**src/rtl/fifo_if.sv**
```systemverilog
// Handshake and status bundle between FIFO users and the sync_fifo_core storage end.
// overflow/underflow exist only when SYNC_FIFO_ERR_FLAGS_EN is defined.
interface fifo_if #(
    parameter int ADDR_WIDTH = 2,
    parameter int DATA_WIDTH = 8
);
    logic                  wr_en;
    logic [DATA_WIDTH-1:0] wr_data;
    logic                  rd_en;
    logic [DATA_WIDTH-1:0] rd_data;
    logic                  rd_valid;
    logic                  full;
    logic                  empty;
    logic [ADDR_WIDTH:0]   count;
    logic [ADDR_WIDTH-1:0] wr_ptr;
    logic [ADDR_WIDTH-1:0] rd_ptr;
`ifdef SYNC_FIFO_ERR_FLAGS_EN
    logic                  overflow;
    logic                  underflow;
`endif

    // Producers and consumers together form the master side.
    modport master (
        output wr_en, wr_data, rd_en,
        input  rd_data, rd_valid, full, empty, count, wr_ptr, rd_ptr
`ifdef SYNC_FIFO_ERR_FLAGS_EN
        , input overflow, underflow
`endif
    );

    modport slave (
        input  wr_en, wr_data, rd_en,
        output rd_data, rd_valid, full, empty, count, wr_ptr, rd_ptr
`ifdef SYNC_FIFO_ERR_FLAGS_EN
        , output overflow, underflow
`endif
    );
endinterface

```
**src/rtl/sync_fifo_core.sv**
```systemverilog
// Single-clock FIFO storage/pointer core, depth 2**ADDR_WIDTH, one-cycle registered read.
// Define SYNC_FIFO_ERR_FLAGS_EN to add sticky overflow/underflow outputs.
module sync_fifo_core #(
    parameter int ADDR_WIDTH = 2,
    parameter int DATA_WIDTH = 8
) (
    input logic   clk,
    input logic   rst,
    fifo_if.slave bus
);
    localparam int                  DEPTH    = 1 << ADDR_WIDTH;
    localparam logic [ADDR_WIDTH:0] CNT_ONE  = (ADDR_WIDTH+1)'(1);
    localparam logic [ADDR_WIDTH:0] CNT_FULL = (ADDR_WIDTH+1)'(DEPTH);
    localparam logic [ADDR_WIDTH-1:0] PTR_ONE = ADDR_WIDTH'(1);

    logic [DATA_WIDTH-1:0] mem [DEPTH];
    logic [ADDR_WIDTH-1:0] wr_ptr_q, rd_ptr_q;
    logic [ADDR_WIDTH:0]   count_q, count_nxt;
    logic                  full_q, empty_q;
    logic [DATA_WIDTH-1:0] rd_data_q;
    logic                  rd_valid_q;
    logic                  wr_acc, rd_acc;

    // Acceptance uses only registered flags; reset suppresses both sides.
    assign wr_acc = bus.wr_en && !full_q  && !rst;
    assign rd_acc = bus.rd_en && !empty_q && !rst;

    always_comb begin
        count_nxt = count_q;
        case ({wr_acc, rd_acc})
            2'b10:   count_nxt = count_q + CNT_ONE;
            2'b01:   count_nxt = count_q - CNT_ONE;
            default: count_nxt = count_q;
        endcase
    end

    // NOTE: sequential state uses non-blocking assignments so every register samples pre-edge values.
    always_ff @(posedge clk) begin
        if (rst) begin
            wr_ptr_q   <= '0;
            rd_ptr_q   <= '0;
            count_q    <= '0;
            full_q     <= 1'b0;
            empty_q    <= 1'b1;
            rd_data_q  <= '0;
            rd_valid_q <= 1'b0;
        end else begin
            if (wr_acc) wr_ptr_q <= wr_ptr_q + PTR_ONE;
            if (rd_acc) begin
                rd_ptr_q  <= rd_ptr_q + PTR_ONE;
                rd_data_q <= mem[rd_ptr_q];
            end
            rd_valid_q <= rd_acc;
            count_q    <= count_nxt;
            full_q     <= (count_nxt == CNT_FULL);
            empty_q    <= (count_nxt == '0);
        end
    end

    // NOTE: storage has no reset; count and pointers alone define which entries are live.
    always_ff @(posedge clk) begin
        if (wr_acc) mem[wr_ptr_q] <= bus.wr_data;
    end

`ifdef SYNC_FIFO_ERR_FLAGS_EN
    logic overflow_q, underflow_q;

    always_ff @(posedge clk) begin
        if (rst) begin
            overflow_q  <= 1'b0;
            underflow_q <= 1'b0;
        end else begin
            if (bus.wr_en && full_q)  overflow_q  <= 1'b1;
            if (bus.rd_en && empty_q) underflow_q <= 1'b1;
        end
    end

    assign bus.overflow  = overflow_q;
    assign bus.underflow = underflow_q;
`endif

    assign bus.rd_data  = rd_data_q;
    assign bus.rd_valid = rd_valid_q;
    assign bus.full     = full_q;
    assign bus.empty    = empty_q;
    assign bus.count    = count_q;
    assign bus.wr_ptr   = wr_ptr_q;
    assign bus.rd_ptr   = rd_ptr_q;
endmodule

```
**src/flat_wrapper.sv**
```systemverilog
// flat-port wrapper written by rule: the top's interface ports become plain ports
module sync_fifo_core_flat 
#(
    parameter int ADDR_WIDTH = 2,
    parameter int DATA_WIDTH = 8
)
  (clk, rst, bus_wr_en, bus_wr_data, bus_rd_en, bus_rd_data, bus_rd_valid, bus_full, bus_empty, bus_count, bus_wr_ptr, bus_rd_ptr);
  fifo_if #(.ADDR_WIDTH(ADDR_WIDTH), .DATA_WIDTH(DATA_WIDTH)) bus_i ();
  input logic clk;
  input logic rst;
  input wire logic [$bits(bus_i.wr_en)-1:0] bus_wr_en;
  input wire logic [$bits(bus_i.wr_data)-1:0] bus_wr_data;
  input wire logic [$bits(bus_i.rd_en)-1:0] bus_rd_en;
  output wire logic [$bits(bus_i.rd_data)-1:0] bus_rd_data;
  output wire logic [$bits(bus_i.rd_valid)-1:0] bus_rd_valid;
  output wire logic [$bits(bus_i.full)-1:0] bus_full;
  output wire logic [$bits(bus_i.empty)-1:0] bus_empty;
  output wire logic [$bits(bus_i.count)-1:0] bus_count;
  output wire logic [$bits(bus_i.wr_ptr)-1:0] bus_wr_ptr;
  output wire logic [$bits(bus_i.rd_ptr)-1:0] bus_rd_ptr;
  assign bus_i.wr_en = bus_wr_en;
  assign bus_i.wr_data = bus_wr_data;
  assign bus_i.rd_en = bus_rd_en;
  assign bus_rd_data = bus_i.rd_data;
  assign bus_rd_valid = bus_i.rd_valid;
  assign bus_full = bus_i.full;
  assign bus_empty = bus_i.empty;
  assign bus_count = bus_i.count;
  assign bus_wr_ptr = bus_i.wr_ptr;
  assign bus_rd_ptr = bus_i.rd_ptr;
  sync_fifo_core #(.ADDR_WIDTH(ADDR_WIDTH), .DATA_WIDTH(DATA_WIDTH)) u_core (.clk(clk), .rst(rst), .bus(bus_i));
endmodule
```
**config.mk**
```make
export PLATFORM = ihp-sg13g2
export DESIGN_NAME = sync_fifo_core_flat
export DESIGN_NICKNAME = d
export VERILOG_FILES = /design/src/rtl/fifo_if.sv /design/src/rtl/sync_fifo_core.sv /design/src/flat_wrapper.sv
export SDC_FILE = /design/constraint.sdc
export NUM_CORES = 1
export LEC_CHECK = 0
export BUFFER_PORTS_ARGS = -buffer_cell sg13g2_buf_4
export CORE_UTILIZATION = 37
export CTS_BUF_LIST = sg13g2_buf_16
export DETAILED_ROUTE_END_ITERATION = 7
export PLACE_DENSITY = 0.54
export SLEW_MARGIN = 20
export SYNTH_ARGS = -nofsm -noshare
export SYNTH_HDL_FRONTEND = slang
export SYNTH_SLANG_ARGS = --single-unit
```
**constraint.sdc**
```tcl
create_clock -name clk -period 1.2 [get_ports clk]
set_input_delay 0.06 -clock clk [delete_from_list [all_inputs] [get_ports clk]]
set_output_delay 0.06 -clock clk [all_outputs]
set_load 0.1 [all_outputs]
```
## Word level (Yosys, flattened, before mapping)

Memories as Yosys holds them, arrays and structs flattened. A register that Yosys moved wholly into a read port is not among the register bits.
Cells that the tools add are included.

- Flip-flop bits (word level): 10
- RAM bits: 32
- Input bits: 12
- Output and inout bits: 18
- Word-level logic and storage cells: 25
- Memories: 1

Memory list:

| name | words | bits a word | read ports | clocked after memory_dff | wr ports | RTL line | source |
|---|---|---|---|---|---|---|---|
| u_core.mem | 4 | 8 | 1 | 1 | 1 | sync_fifo_core.sv:16 | `logic [DATA_WIDTH-1:0] mem [DEPTH];` |

- Add/subtract/negate cells: 4
- Equal/unequal tests: 3
- Multiplexer cells: 3
- Reduce and logical (&&, ||, !) cells: 8

Operator list:

| kind | number |
|---|---|
| 3-bit case mux with 2 select lines | 1 |
| 2-bit by 1-bit adder with 2-bit output, second input constant | 2 |
| 1-bit logical AND | 4 |
| 3-bit by 1-bit adder with 3-bit output, second input constant | 1 |
| 3-bit equality test, second input constant | 1 |
| 1-bit logical NOT | 3 |
| 3-bit logical NOT | 1 |
| 3-bit by 1-bit subtractor with 3-bit output, second input constant | 1 |
| 2-bit by 1-bit equality test with 1-bit output, second input constant | 1 |
| 2-bit equality test, second input constant | 1 |
| 1-bit 2-to-1 mux | 2 |

## Logic depth before layout (Yosys ltp)

Gate-level depths: netlist of run 1.

- Depth after elaboration: 6
- Gate-level depth with buffers: 4
- Mapped depth without buffers: 4

## Least setup slack after synthesis of run 1

OpenSTA, ideal clock, no wires.

- Kind: flip-flop to flip-flop
- Start point: reg u_core.wr_ptr_q[0], in the netlist u_core.bus.wr_ptr[0]
- End point: mem u_core.mem[1][0]
- Library setup time: 122 ps
- Data arrival time: 1257 ps
- Required time: 1078 ps
- Path slack: -179 ps
- Stages on the path, launching flop included: 4
- Path buffers: 0
- Clock period less this slack: 1379 ps
- Path through: dfrbpq_1 -> inv_1 -> nor4_2 -> mux2_1

RTL lines:

| item | RTL line | source |
|---|---|---|
| start: declaration | sync_fifo_core.sv:17 | `logic [ADDR_WIDTH-1:0] wr_ptr_q, rd_ptr_q;` |
| start signal: assignment | sync_fifo_core.sv:48 | `if (wr_acc) wr_ptr_q <= wr_ptr_q + PTR_ONE;` |
| end: declaration | sync_fifo_core.sv:16 |  |

No word-level cell before the write port.

## Worst setup path in the final report of run 1

- Start point: reg u_core.full_q, in the netlist u_core.bus.full
- End point: mem u_core.mem[3][0]

- Word-level cells in the longest chain between the ends: 5

RTL lines:

| item | RTL line | source |
|---|---|---|
| start: declaration | sync_fifo_core.sv:19 | `logic full_q, empty_q;` |
| start signal: assignment | sync_fifo_core.sv:55 | `full_q <= (count_nxt == CNT_FULL);` |
| 1-bit logical NOT | sync_fifo_core.sv:25 | `assign wr_acc = bus.wr_en && !full_q && !rst;` |
| 1-bit logical AND (2 in a row) | sync_fifo_core.sv:25 |  |
| 1-bit 2-to-1 mux | sync_fifo_core.sv:62 | `if (wr_acc) mem[wr_ptr_q] <= bus.wr_data;` |
| 1-bit 2-to-1 mux (not written as such) | sync_fifo_core.sv:62 |  |

Every way passes these cells.

==> results by group, run 1 <==
Status
  – Status: finished clean

Global routing
  – All-Layer GR Usage: 4.73%
  – Gr ovfl total: 0
  – Vias in the first global route: 1521
  – First-pass GRT wire length: 9950 µm
  – Initial antenna violation count: 0
  – Largest net degree at the start of global routing: 9

STA
  – Setup_tns: 0 ns
  – Final worst-path cycle share: 82.7%
  – Finish-stage setup viols: 0
  – Pins over their fanout limit: 0
  – Slew HR: 88.2%
  – RSZ-0062 raised after global routing: false
  – Worst Skew: 0.00252 ns
  – Fin crit period: approximately 1 ns
  – Actual slew at the worst max-slew pin: 0.295 ns
  – Pins Over Slew Limit: 0
  – Final hold violations: 0
  – Max Freq: slightly above 1 GHz

Worst setup path
  – WS Path Type: reg2reg
  – Crit-path max FO: 8
  – Crit-path max cell delay: 0.35 ns
  – Critical Path Source Type: flop
  – CP Cell Sequence: nand2b_2, or4_2, mux2_1
  – Buffers plus inverters on the worst setup path: 0
  – Crit path depth: 3
  – Slowest CP cell: or4_2
  – Required @ worst endpoint: 1.24 ns
  – WP data arrival: 1.03 ns
  – Reg2Reg Depth: 3
  – Critical path's top delay family: simple AND/OR/NAND/NOR gates
  – Crit end category: flop

Place
  – Port Buf Inserts: 29
  – Dpl hpwl: 4740 µm
  – Routability cong.: 0.455
  – Placed cell area: a little under 0.005 mm²

Synthesis
  – Average size of a mapped cell: around 24 µm²
  – Ys Warns: 1
  – Synth top area share: between 60% and 70%
  – Synth top area cells: dfrbpq_1 60%, mux2_1 15%, mux4_1 7.5%
  – Sequential fraction of the synthesis area: between 60% and 70%
  – Synth area leader: dfrbpq_1
  – Synth Flop Type: dfrbpq_1
  – Yosys reg bits: 50
  – Top-count cell post-synth: dfrbpq_1
  – Gate Count Post-Synth: 167
  – Synth cell types: 23
  – Post-Syn Area: roughly 0.0041 mm²
  – Top cells by count, synth: 50 x dfrbpq_1, 34 x mux2_1, 19 x nand2_1, 12 x a21oi_1, 10 x nor2_1

Final layout
  – Fin area: roughly 0.0053 mm²
  – Nets: 273
  – # diodes: 0
  – Layout area overhead: 31.2%
  – Fraction of layout cells with a size suffix above 1: roughly 20%
  – # fillers: 600

Route
  – TritonRoute pass-1 iters: 4
  – Per-cell routed wire length: 23.8 µm
  – Vias per cell: 5.21
  – Residual DRC: 0
  – WL Metal3: roughly 3200 µm
  – Via Count: 1381
  – DRT iter0 DRCs: 62
  – Final wirelength: 6310 µm
  – Metal4 Wirelength: 12 µm
  – Metal2 wire length: 3140 µm
  – Final ANT Viol Nets: 0

Die
  – Die H: 140 µm
  – Tap Count: 0
  – Die ar.: 0.0196 mm²
  – DIE WIDTH: between 100 and 150 µm
  – I/O pin total: 30
  – Number of placement rows: 27
  – Core ar.: 0.0107 mm²
  – Initial Utilization: a little under two fifths

Clock tree
  – TritonCTS sink count: 50
  – Post-CTS Hold Buffers: 0
  – TritonCTS clock tree: built
  – Clock transition at path regs: 0.02 ns
  – Clk Latency, worst-skew pair: 0.16 ns
  – Setup Buffers After CTS: 0
  – Num CTS Buffers: 9
  – CTS Buffer Depth: 2
  – Root Buffer: buf_16
  – # resized after CTS: 0
  – CTS H-Tree Depth: 3

Power and ir drop
  – Clock share of power: 29.9%
  – Combinational power share: 15.3%
  – P_int: 4310 µW
  – Share of power burned in registers: 54.8%
  – Switch Pwr: between 1000 and 1500 µW
  – Pleak: between 0.3 and 0.4 µW
  – Sw Ratio: 20.1%
  – Maximum vdd drop: 7600 µV
  – PD cells: 1010 mW/mm²

Hold path
  – Hold path depth: 2
  – Tightest Hold Check Type: in2reg

Job
  – Max-cap violations: 0
-- layer usage --
layer / vias up / share of wire [%] / GRT usage (%)
Metal3: 6 / 50 / 8.33
Metal5: - / 0 / 0
Metal4: 0 / 0.19 / 0
Metal1: 785 / - / -
Metal2: 590 / 50 / 10.9
-- final timing paths --
check | from | end | slack, ns
max | u_core.bus.full | u_core.mem[3][0] | 0.21
min | bus_wr_data[2] | u_core.mem[2][2] | 0.10
max reg2reg | u_core.bus.full | u_core.mem[3][0] | 0.21
min reg2reg | u_core.bus.rd_data[7] | u_core.bus.rd_data[7] | 0.30
-- power groups by stage --
stage / sequential, µW / clock (µW) / combinational [µW]
after floorplan: 3140 / 0 / 437
after global placement: 2980 / 0 / 830
after detailed placement: 2980 / 0 / 832
after CTS: 2960 / 1640 / 834
after global routing: 3000 / 1720 / 888
final: 2960 / 1610 / 826
-- registers in the layout (all words and copies together) (netlist names) --
signal and count:
u_core.bus.empty 1, u_core.bus.count 3, u_core.bus.wr_ptr 2, u_core.bus.rd_valid 1, u_core.bus.full 1, u_core.bus.rd_ptr 2
u_core.bus.rd_data 8, u_core.mem 32
-- through the flow --
step	cells	worst slack (ns)	hold WS, ns	power, µW	util [%]
2_1_floorplan	216	0.00836	0.189	3570	-
3_3_place_gp	250	0.234	0.268	3810	45.9
3_5_place_dp	250	0.217	0.269	3810	45.9
4_1_cts	265	0.207	0.0908	5440	50.0
5_1_grt	265	0.161	0.0917	5600	50.0
6_report	265	0.208	0.103	5390	50.0
-- logic make-up (layout without fill, tap and decap cells) --
family	after synthesis	after routing	synth area share [%]
buffers and inverters	9	58	1.60
muxes	42	42	22.6
xor gates and xnor gates	5	5	1.78
DFF	50	50	60.2
other	1	50	0.178
and+or+nand+nor	44	44	10.1
AOI/OAI and AO/OA	16	16	3.57
-- layout by cell type, fill, tap and decap left out, types with 2 or more instances in the layout --
cell type,netlist,routed
nor2_1,10,10
mux2_1,34,34
nand3_1,2,2
buf_4,0,30
tiehi,1,50
buf_1,5,7
nor2b_1,3,3
xnor2_1,4,4
a21oi_1,12,12
dfrbpq_1,50,46
inv_1,2,8
o21ai_1,4,4
nand2_1,19,19
buf_16,0,9
dfrbpq_2,0,4
mux4_1,8,8
buf_2,2,4
nor4_2,3,3
-- cell type report --
class	count	area (µm²)	share of cell area (%)
Sequential cell	50	2460	46.0
Multi-Input combinational cell	107	1550	29.0
Timing Repair Buffer	41	523	9.78
Clock buffer	9	408	7.64
Tie cell	50	363	6.79
Clock inverter	6	32.7	0.611
Inverter	2	10.9	0.204
Power figures use the tool's default switching activity.
==> inputs of run 2 (changes only) <==
Settings changed: PLACE_DENSITY 0.54 to 0.57.
Clock period 1.2 ns to 0.9 ns, I/O delays scaled along.
==> run 2 against run 1 <==
Net effect: non-clock buffer count increased by 11; flip-flop and latch count is the same; fmax up 8.2%; routed wire length up 3.2%; global-route usage increased by 0.29 points; core utilization up 2.0 points; sequential power grew 33%; the flow now finishes with violations (negative setup slack).
==> results by group, run 2 (same netlist as run 1, synthesis figures left out) <==
Global routing
  – GR Layer Usage Metal2: 11.2%
  – Most Crowded Layer GR: Metal2
  – All-Layer GR Usage: 5.02%
  – Metal3 global-route usage: a little under a tenth
  – Metal4 Usage GRT: 0%
  – Initial antenna violation count: 0
  – Largest net degree at the start of global routing: 9
  – Vias in the first global route: roughly 1.6k
  – Gr ovfl total: 0
  – First-pass GRT wire length: 10500 µm

Route
  – Metal4 Wirelength: 40 µm
  – Final wirelength: 6510 µm
  – Residual DRC: 0
  – DRT iter0 DRCs: 34
  – Final ANT Viol Nets: 0
  – Vias per cell: between 5 and 6
  – Per-cell routed wire length: 23.6 µm
  – Metal2 wire length: about 3200 µm
  – Via Count: 1441
  – WL Metal3: 3230 µm
  – TritonRoute pass-1 iters: 5

Clock tree
  – Clk Latency, worst-skew pair: 0.16 ns
  – Root Buffer: buf_16
  – CTS H-Tree Depth: 3
  – # resized after CTS: 0
  – TritonCTS sink count: 50
  – Clock transition at path regs: ~0.02 ns
  – TritonCTS clock tree: built
  – Num CTS Buffers: 9
  – CTS Buffer Depth: 2

Die
  – Number of placement rows: 27
  – Core ar.: about 0.011 mm²
  – I/O pin total: 30
  – Tap Count: 0
  – DIE WIDTH: 140 µm
  – Die H: around 140 µm
  – Initial Utilization: 38.1%
  – Die ar.: 0.0196 mm²

STA
  – Hold_ws: about 0.053 ns
  – Final Worst Setup Slack: -0.0171 ns
  – RSZ-0062 raised after global routing: true
  – Max Freq: 1.09 GHz
  – Finish-stage setup viols: 8
  – Pins over their fanout limit: 0
  – Worst Skew: between 0.003 and 0.004 ns
  – Actual slew at the worst max-slew pin: 0.167 ns
  – Final hold violations: 0
  – Slew HR: between 90 and 100%
  – Fin crit period: 0.917 ns
  – Final worst-path cycle share: 102%
  – Pins Over Slew Limit: 0

Place
  – Routability cong.: 0.455
  – Dpl hpwl: 4860 µm
  – Cells after DPL: roughly 260
  – Port Buf Inserts: 29
  – Placed cell area: 0.00510 mm²

Worst setup path
  – WS Path Type: reg2reg
  – Crit-path max FO: 8
  – WP data arrival: 0.96 ns
  – Critical Path Source Type: flop
  – Crit end category: flop
  – Required @ worst endpoint: 0.94 ns

Final layout
  – Util after Layout: 52.0%
  – Fraction of layout cells with a size suffix above 1: 22.8%
  – Most frequent cells in the layout: 50 x tiehi, 42 x dfrbpq_1, 34 x mux2_1
  – Non-filler cells, final: approximately 280
  – Fin area: about 0.0056 mm²
  – Most flop-heavy register: u_core.mem
  – # diodes: 0
  – Layout area overhead: 36.4%
  – Most common cell after layout, fill and taps aside: tiehi
  – Max reg flops: 32
  – Nets: 284

Power and ir drop
  – Pwr Total: ~7300 µW
  – Maximum vdd drop: 26700 µV
  – PD cells: 1310 mW/mm²
  – Pleak: around 0.36 µW

Status
  – Failing checks: negative setup slack
  – Status: complete, but fails checks

Hold path
  – Tightest Hold Check Type: in2reg

Job
  – Max-cap violations: 0
==> run 2: area by class of cell <==
| cell class | count | area (µm²) |
|---|---|---|
| clock inverter | 6 | 32.7 |
| clock buffer | 9 | 408 |
| tie | 50 | 363 |
| timing repair buffer | 52 | 713 |
| fill | 587 | 5130 |
| multi-input combinational | 107 | 1560 |
| inverter | 2 | 10.9 |
| sequential | 50 | 2460 |
==> run 2: final timing paths <==
check / start / end / slack (ns) / cells after the start
worst max-delay path: u_core.bus.full / u_core.mem[3][7] / -0.02 / 4
worst min register to register: u_core.bus.rd_data[2] / u_core.bus.rd_data[2] / 0.30 / 2
worst max register to register: u_core.bus.full / u_core.mem[3][7] / -0.02 / 4
worst min-delay path: rst / u_core.bus.rd_data[6] / 0.05 / 2
==> run 2: routing by layer <==
| layer | vias to the layer above | part of all wire [%] |
|---|---|---|
| Metal4 | 0 | 0.61 |
| Metal3 | 6 | 50 |
| Metal1 | 801 | - |
| Metal2 | 634 | 50 |
| Metal5 | - | 0 |
==> run 2: report_power, final <==
group	internal (µW)	total (µW)	switching, µW
clock network	1470	2140	670
logic	587	1180	588
registers	3740	3940	201
total	5800	7260	1460
==> run 2: repair_timing <==
| item | CTS | global route |
|---|---|---|
| setup buffers | 2 | 0 |
| cloned | 0 | 0 |
| hold buffers | 0 | 0 |
| endpoints found under the setup margin | 19 | 33 |
| pin swaps | 4 | 3 |
==> run 2: critical path: stages, from the launching register on <==
cell      delay (ns)
dfrbpq_2        0.18
nand2b_2        0.15
or4_2           0.23
buf_8           0.11
mux2_1          0.13
==> run 2: metrics by stage <==
step | TNS [ns] | setup slack (ns)
after floorplan | -8.30 | -0.292
after global placement | 0 | 0.0115
after detailed placement | -0.138 | -0.0162
after CTS | -0.0428 | -0.0123
after global routing | -0.967 | -0.0518
final | -0.0625 | -0.0171
==> inputs of run 3 (changes only) <==
Settings changed: PLACE_DENSITY 0.57 to default.
==> run 3 against run 2 <==
Net effect: the run now ends clean; fmax increased by 2.1%; first-iteration DRC count increased to 3.2 times the previous value; flip-flop and latch count unchanged; sequential power about the same; routed wire length decreased by 0.11%; cell count increased by 1.4%; count of clock-buffer cells in the layout unchanged; hold slack improved by 0.033 ns; non-clock buffer count increased by 4; global-route usage increased by 0.052 points; critical path type unchanged; critical endpoint is now u_core.mem[3][4].
==> results by group, run 3 (same netlist as run 1, synthesis figures left out) <==
Status
  – Status: finished clean

Final layout
  – # diodes: 0
  – Max reg flops: 32
  – Layout area overhead: 36.9%
  – Nets: about 290
  – Most flop-heavy register: u_core.mem
  – Fraction of layout cells with a size suffix above 1: roughly a quarter
  – Non-filler cells, final: 280
  – Multi-input gate area: 0.00157 mm²
  – Fin area: 0.00557 mm²
  – Storage cell area: roughly 0.0025 mm²
  – # fillers: 566
  – Most frequent cells in the layout: 50 x tiehi, 42 x dfrbpq_1, 34 x mux2_1
  – Most common cell after layout, fill and taps aside: tiehi

Die
  – Number of placement rows: 27
  – Initial Utilization: between 30% and 40%
  – Core ar.: 0.0107 mm²
  – Die H: 140 µm
  – DIE WIDTH: approximately 140 µm
  – I/O pin total: 30
  – Die ar.: 0.0196 mm²
  – Tap Count: 0

Clock tree
  – TritonCTS sink count: 50
  – Root Buffer: buf_16
  – CTS H-Tree Depth: 3
  – CTS Buffer Depth: 2
  – Clock transition at path regs: 0.02 ns
  – TritonCTS clock tree: built
  – Num CTS Buffers: 9
  – Post-CTS Hold Buffers: 0
  – Clk Latency, worst-skew pair: 0.16 ns

Job
  – Max-cap violations: 0

Worst setup path
  – Worst reg2reg startpoint: u_core.bus.full
  – WS Path Type: reg2reg
  – WP data arrival: 0.94 ns
  – Critical Path Source Type: flop
  – Crit end category: flop
  – Critical Path Source: u_core.bus.full
  – Crit-path max FO: 8
  – Required @ worst endpoint: roughly 0.95 ns
  – Reg2Reg Depth: 4
  – Terminus of the critical flop-to-flop path: u_core.mem[3][4]
  – Worst reg-to-reg setup slack: 0.002 ns

Global routing
  – All-Layer GR Usage: 5.07%
  – Largest net degree at the start of global routing: 9
  – First-pass GRT wire length: 10600 µm
  – Vias in the first global route: approximately 1.6k
  – Initial antenna violation count: 0
  – Gr ovfl total: 0

Hold path
  – Min-Delay Endpoint: u_core.mem[0][0]
  – Tightest Hold Check Type: in2reg
  – Hold Crit Start: bus_wr_data[0]
  – Hold path depth: 2

Route
  – DRT iter0 DRCs: between 100 and 150
  – Via Count: 1443
  – Vias per cell: 5.15
  – Final wirelength: approximately 6500 µm
  – Residual DRC: 0
  – Final ANT Viol Nets: 0
  – TritonRoute pass-1 iters: 4
  – Per-cell routed wire length: ~23 µm

Power and ir drop
  – P_int: 5800 µW
  – Sw Ratio: 20.2%
  – PD cells: 1300 mW/mm²
  – Pwr Total: 7270 µW
  – Clock share of power: between 20% and 30%
  – Switch Pwr: 1470 µW
  – Combinational power share: 16.3%
  – Share of power burned in registers: around 54%
  – Maximum vdd drop: roughly 8900 µV
  – Pleak: 0.365 µW

STA
  – Hold_ws: ~0.086 ns
  – Final worst-path cycle share: around 100%
  – Slew HR: 94.0%
  – Pins Over Slew Limit: 0
  – RSZ-0062 raised after global routing: true
  – Worst Skew: ~0.0015 ns
  – Pins over their fanout limit: 0
  – Final hold violations: 0
  – Actual slew at the worst max-slew pin: 0.150 ns
  – Fin crit period: 0.898 ns
  – Finish-stage setup viols: 0
  – Max Freq: between 1 and 1.5 GHz

Place
  – Dpl hpwl: 4950 µm
  – Routability cong.: 0.457
  – Cells after DPL: roughly 260
  – Placed cell area: ~0.005 mm²
  – Port Buf Inserts: 29
-- run 3: per-stage QoR --
stage,worst slack (ns),setup TNS [ns],util [%]
after detailed placement,-0.00572,-0.0280,47.6
after floorplan,-0.292,-8.30,-
after global routing,-0.0541,-1.01,52.2
final,0.00200,0,52.2
after CTS,-0.00502,-0.0141,52.0
after global placement,0.0165,0,47.6
-- run 3: worst max path at each step --
stage | slack, ns | cells past startpoint | end
2_1_floorplan | -0.29 | 3 | u_core.mem[0][0]
3_3_place_gp | 0.02 | 5 | u_core.bus.count[2]
3_5_place_dp | -0.006 | 4 | u_core.mem[0][5]
4_1_cts | -0.005 | 4 | u_core.mem[3][4]
5_1_grt | -0.05 | 4 | u_core.mem[2][3]
6_report | 0.002 | 4 | u_core.mem[3][4]
-- run 3: critical path, stage by stage, from the launching register on --
cell and delay, ns:
dfrbpq_2 0.18, nand2b_2 0.14, or4_2 0.23, buf_8 0.10, mux2_1 0.13
-- run 3: area by class of cell --
class,instances,area share [%]
sequential,50,44.2
multi-input combinational,107,28.2
timing repair buffer,56,13.0
clock buffer,9,7.33
tie,50,6.51
clock inverter,6,0.586
inverter,2,0.195
-- run 3: what timing repair did --
| item | 4_1_cts | 5_1_grt |
|---|---|---|
| cloned | 0 | 0 |
| pin swaps | 1 | 3 |
| setup endpoints to repair | 13 | 42 |
| gates resized for setup | 0 | 6 |
| setup buffers | 2 | 1 |
-- run 3: power groups by stage --
stage	Combinational, µW	Sequential (µW)	Clock [µW]
4_1_cts	1180	3940	2200
5_1_grt	1270	3980	2290
3_3_place_gp	1160	3950	0
3_5_place_dp	1170	3960	0
6_report	1180	3930	2150
2_1_floorplan	595	4190	0
-- run 3: per-layer routing --
| metal | up-vias | track usage, % | routed length, µm |
|---|---|---|---|
| Metal5 | - | 0 | 0 |
| Metal4 | 0 | 0 | 28 |
| Metal3 | 8 | 8.15 | 2940 |
| Metal2 | 618 | 12.7 | 3540 |
| Metal1 | 817 | - | - |
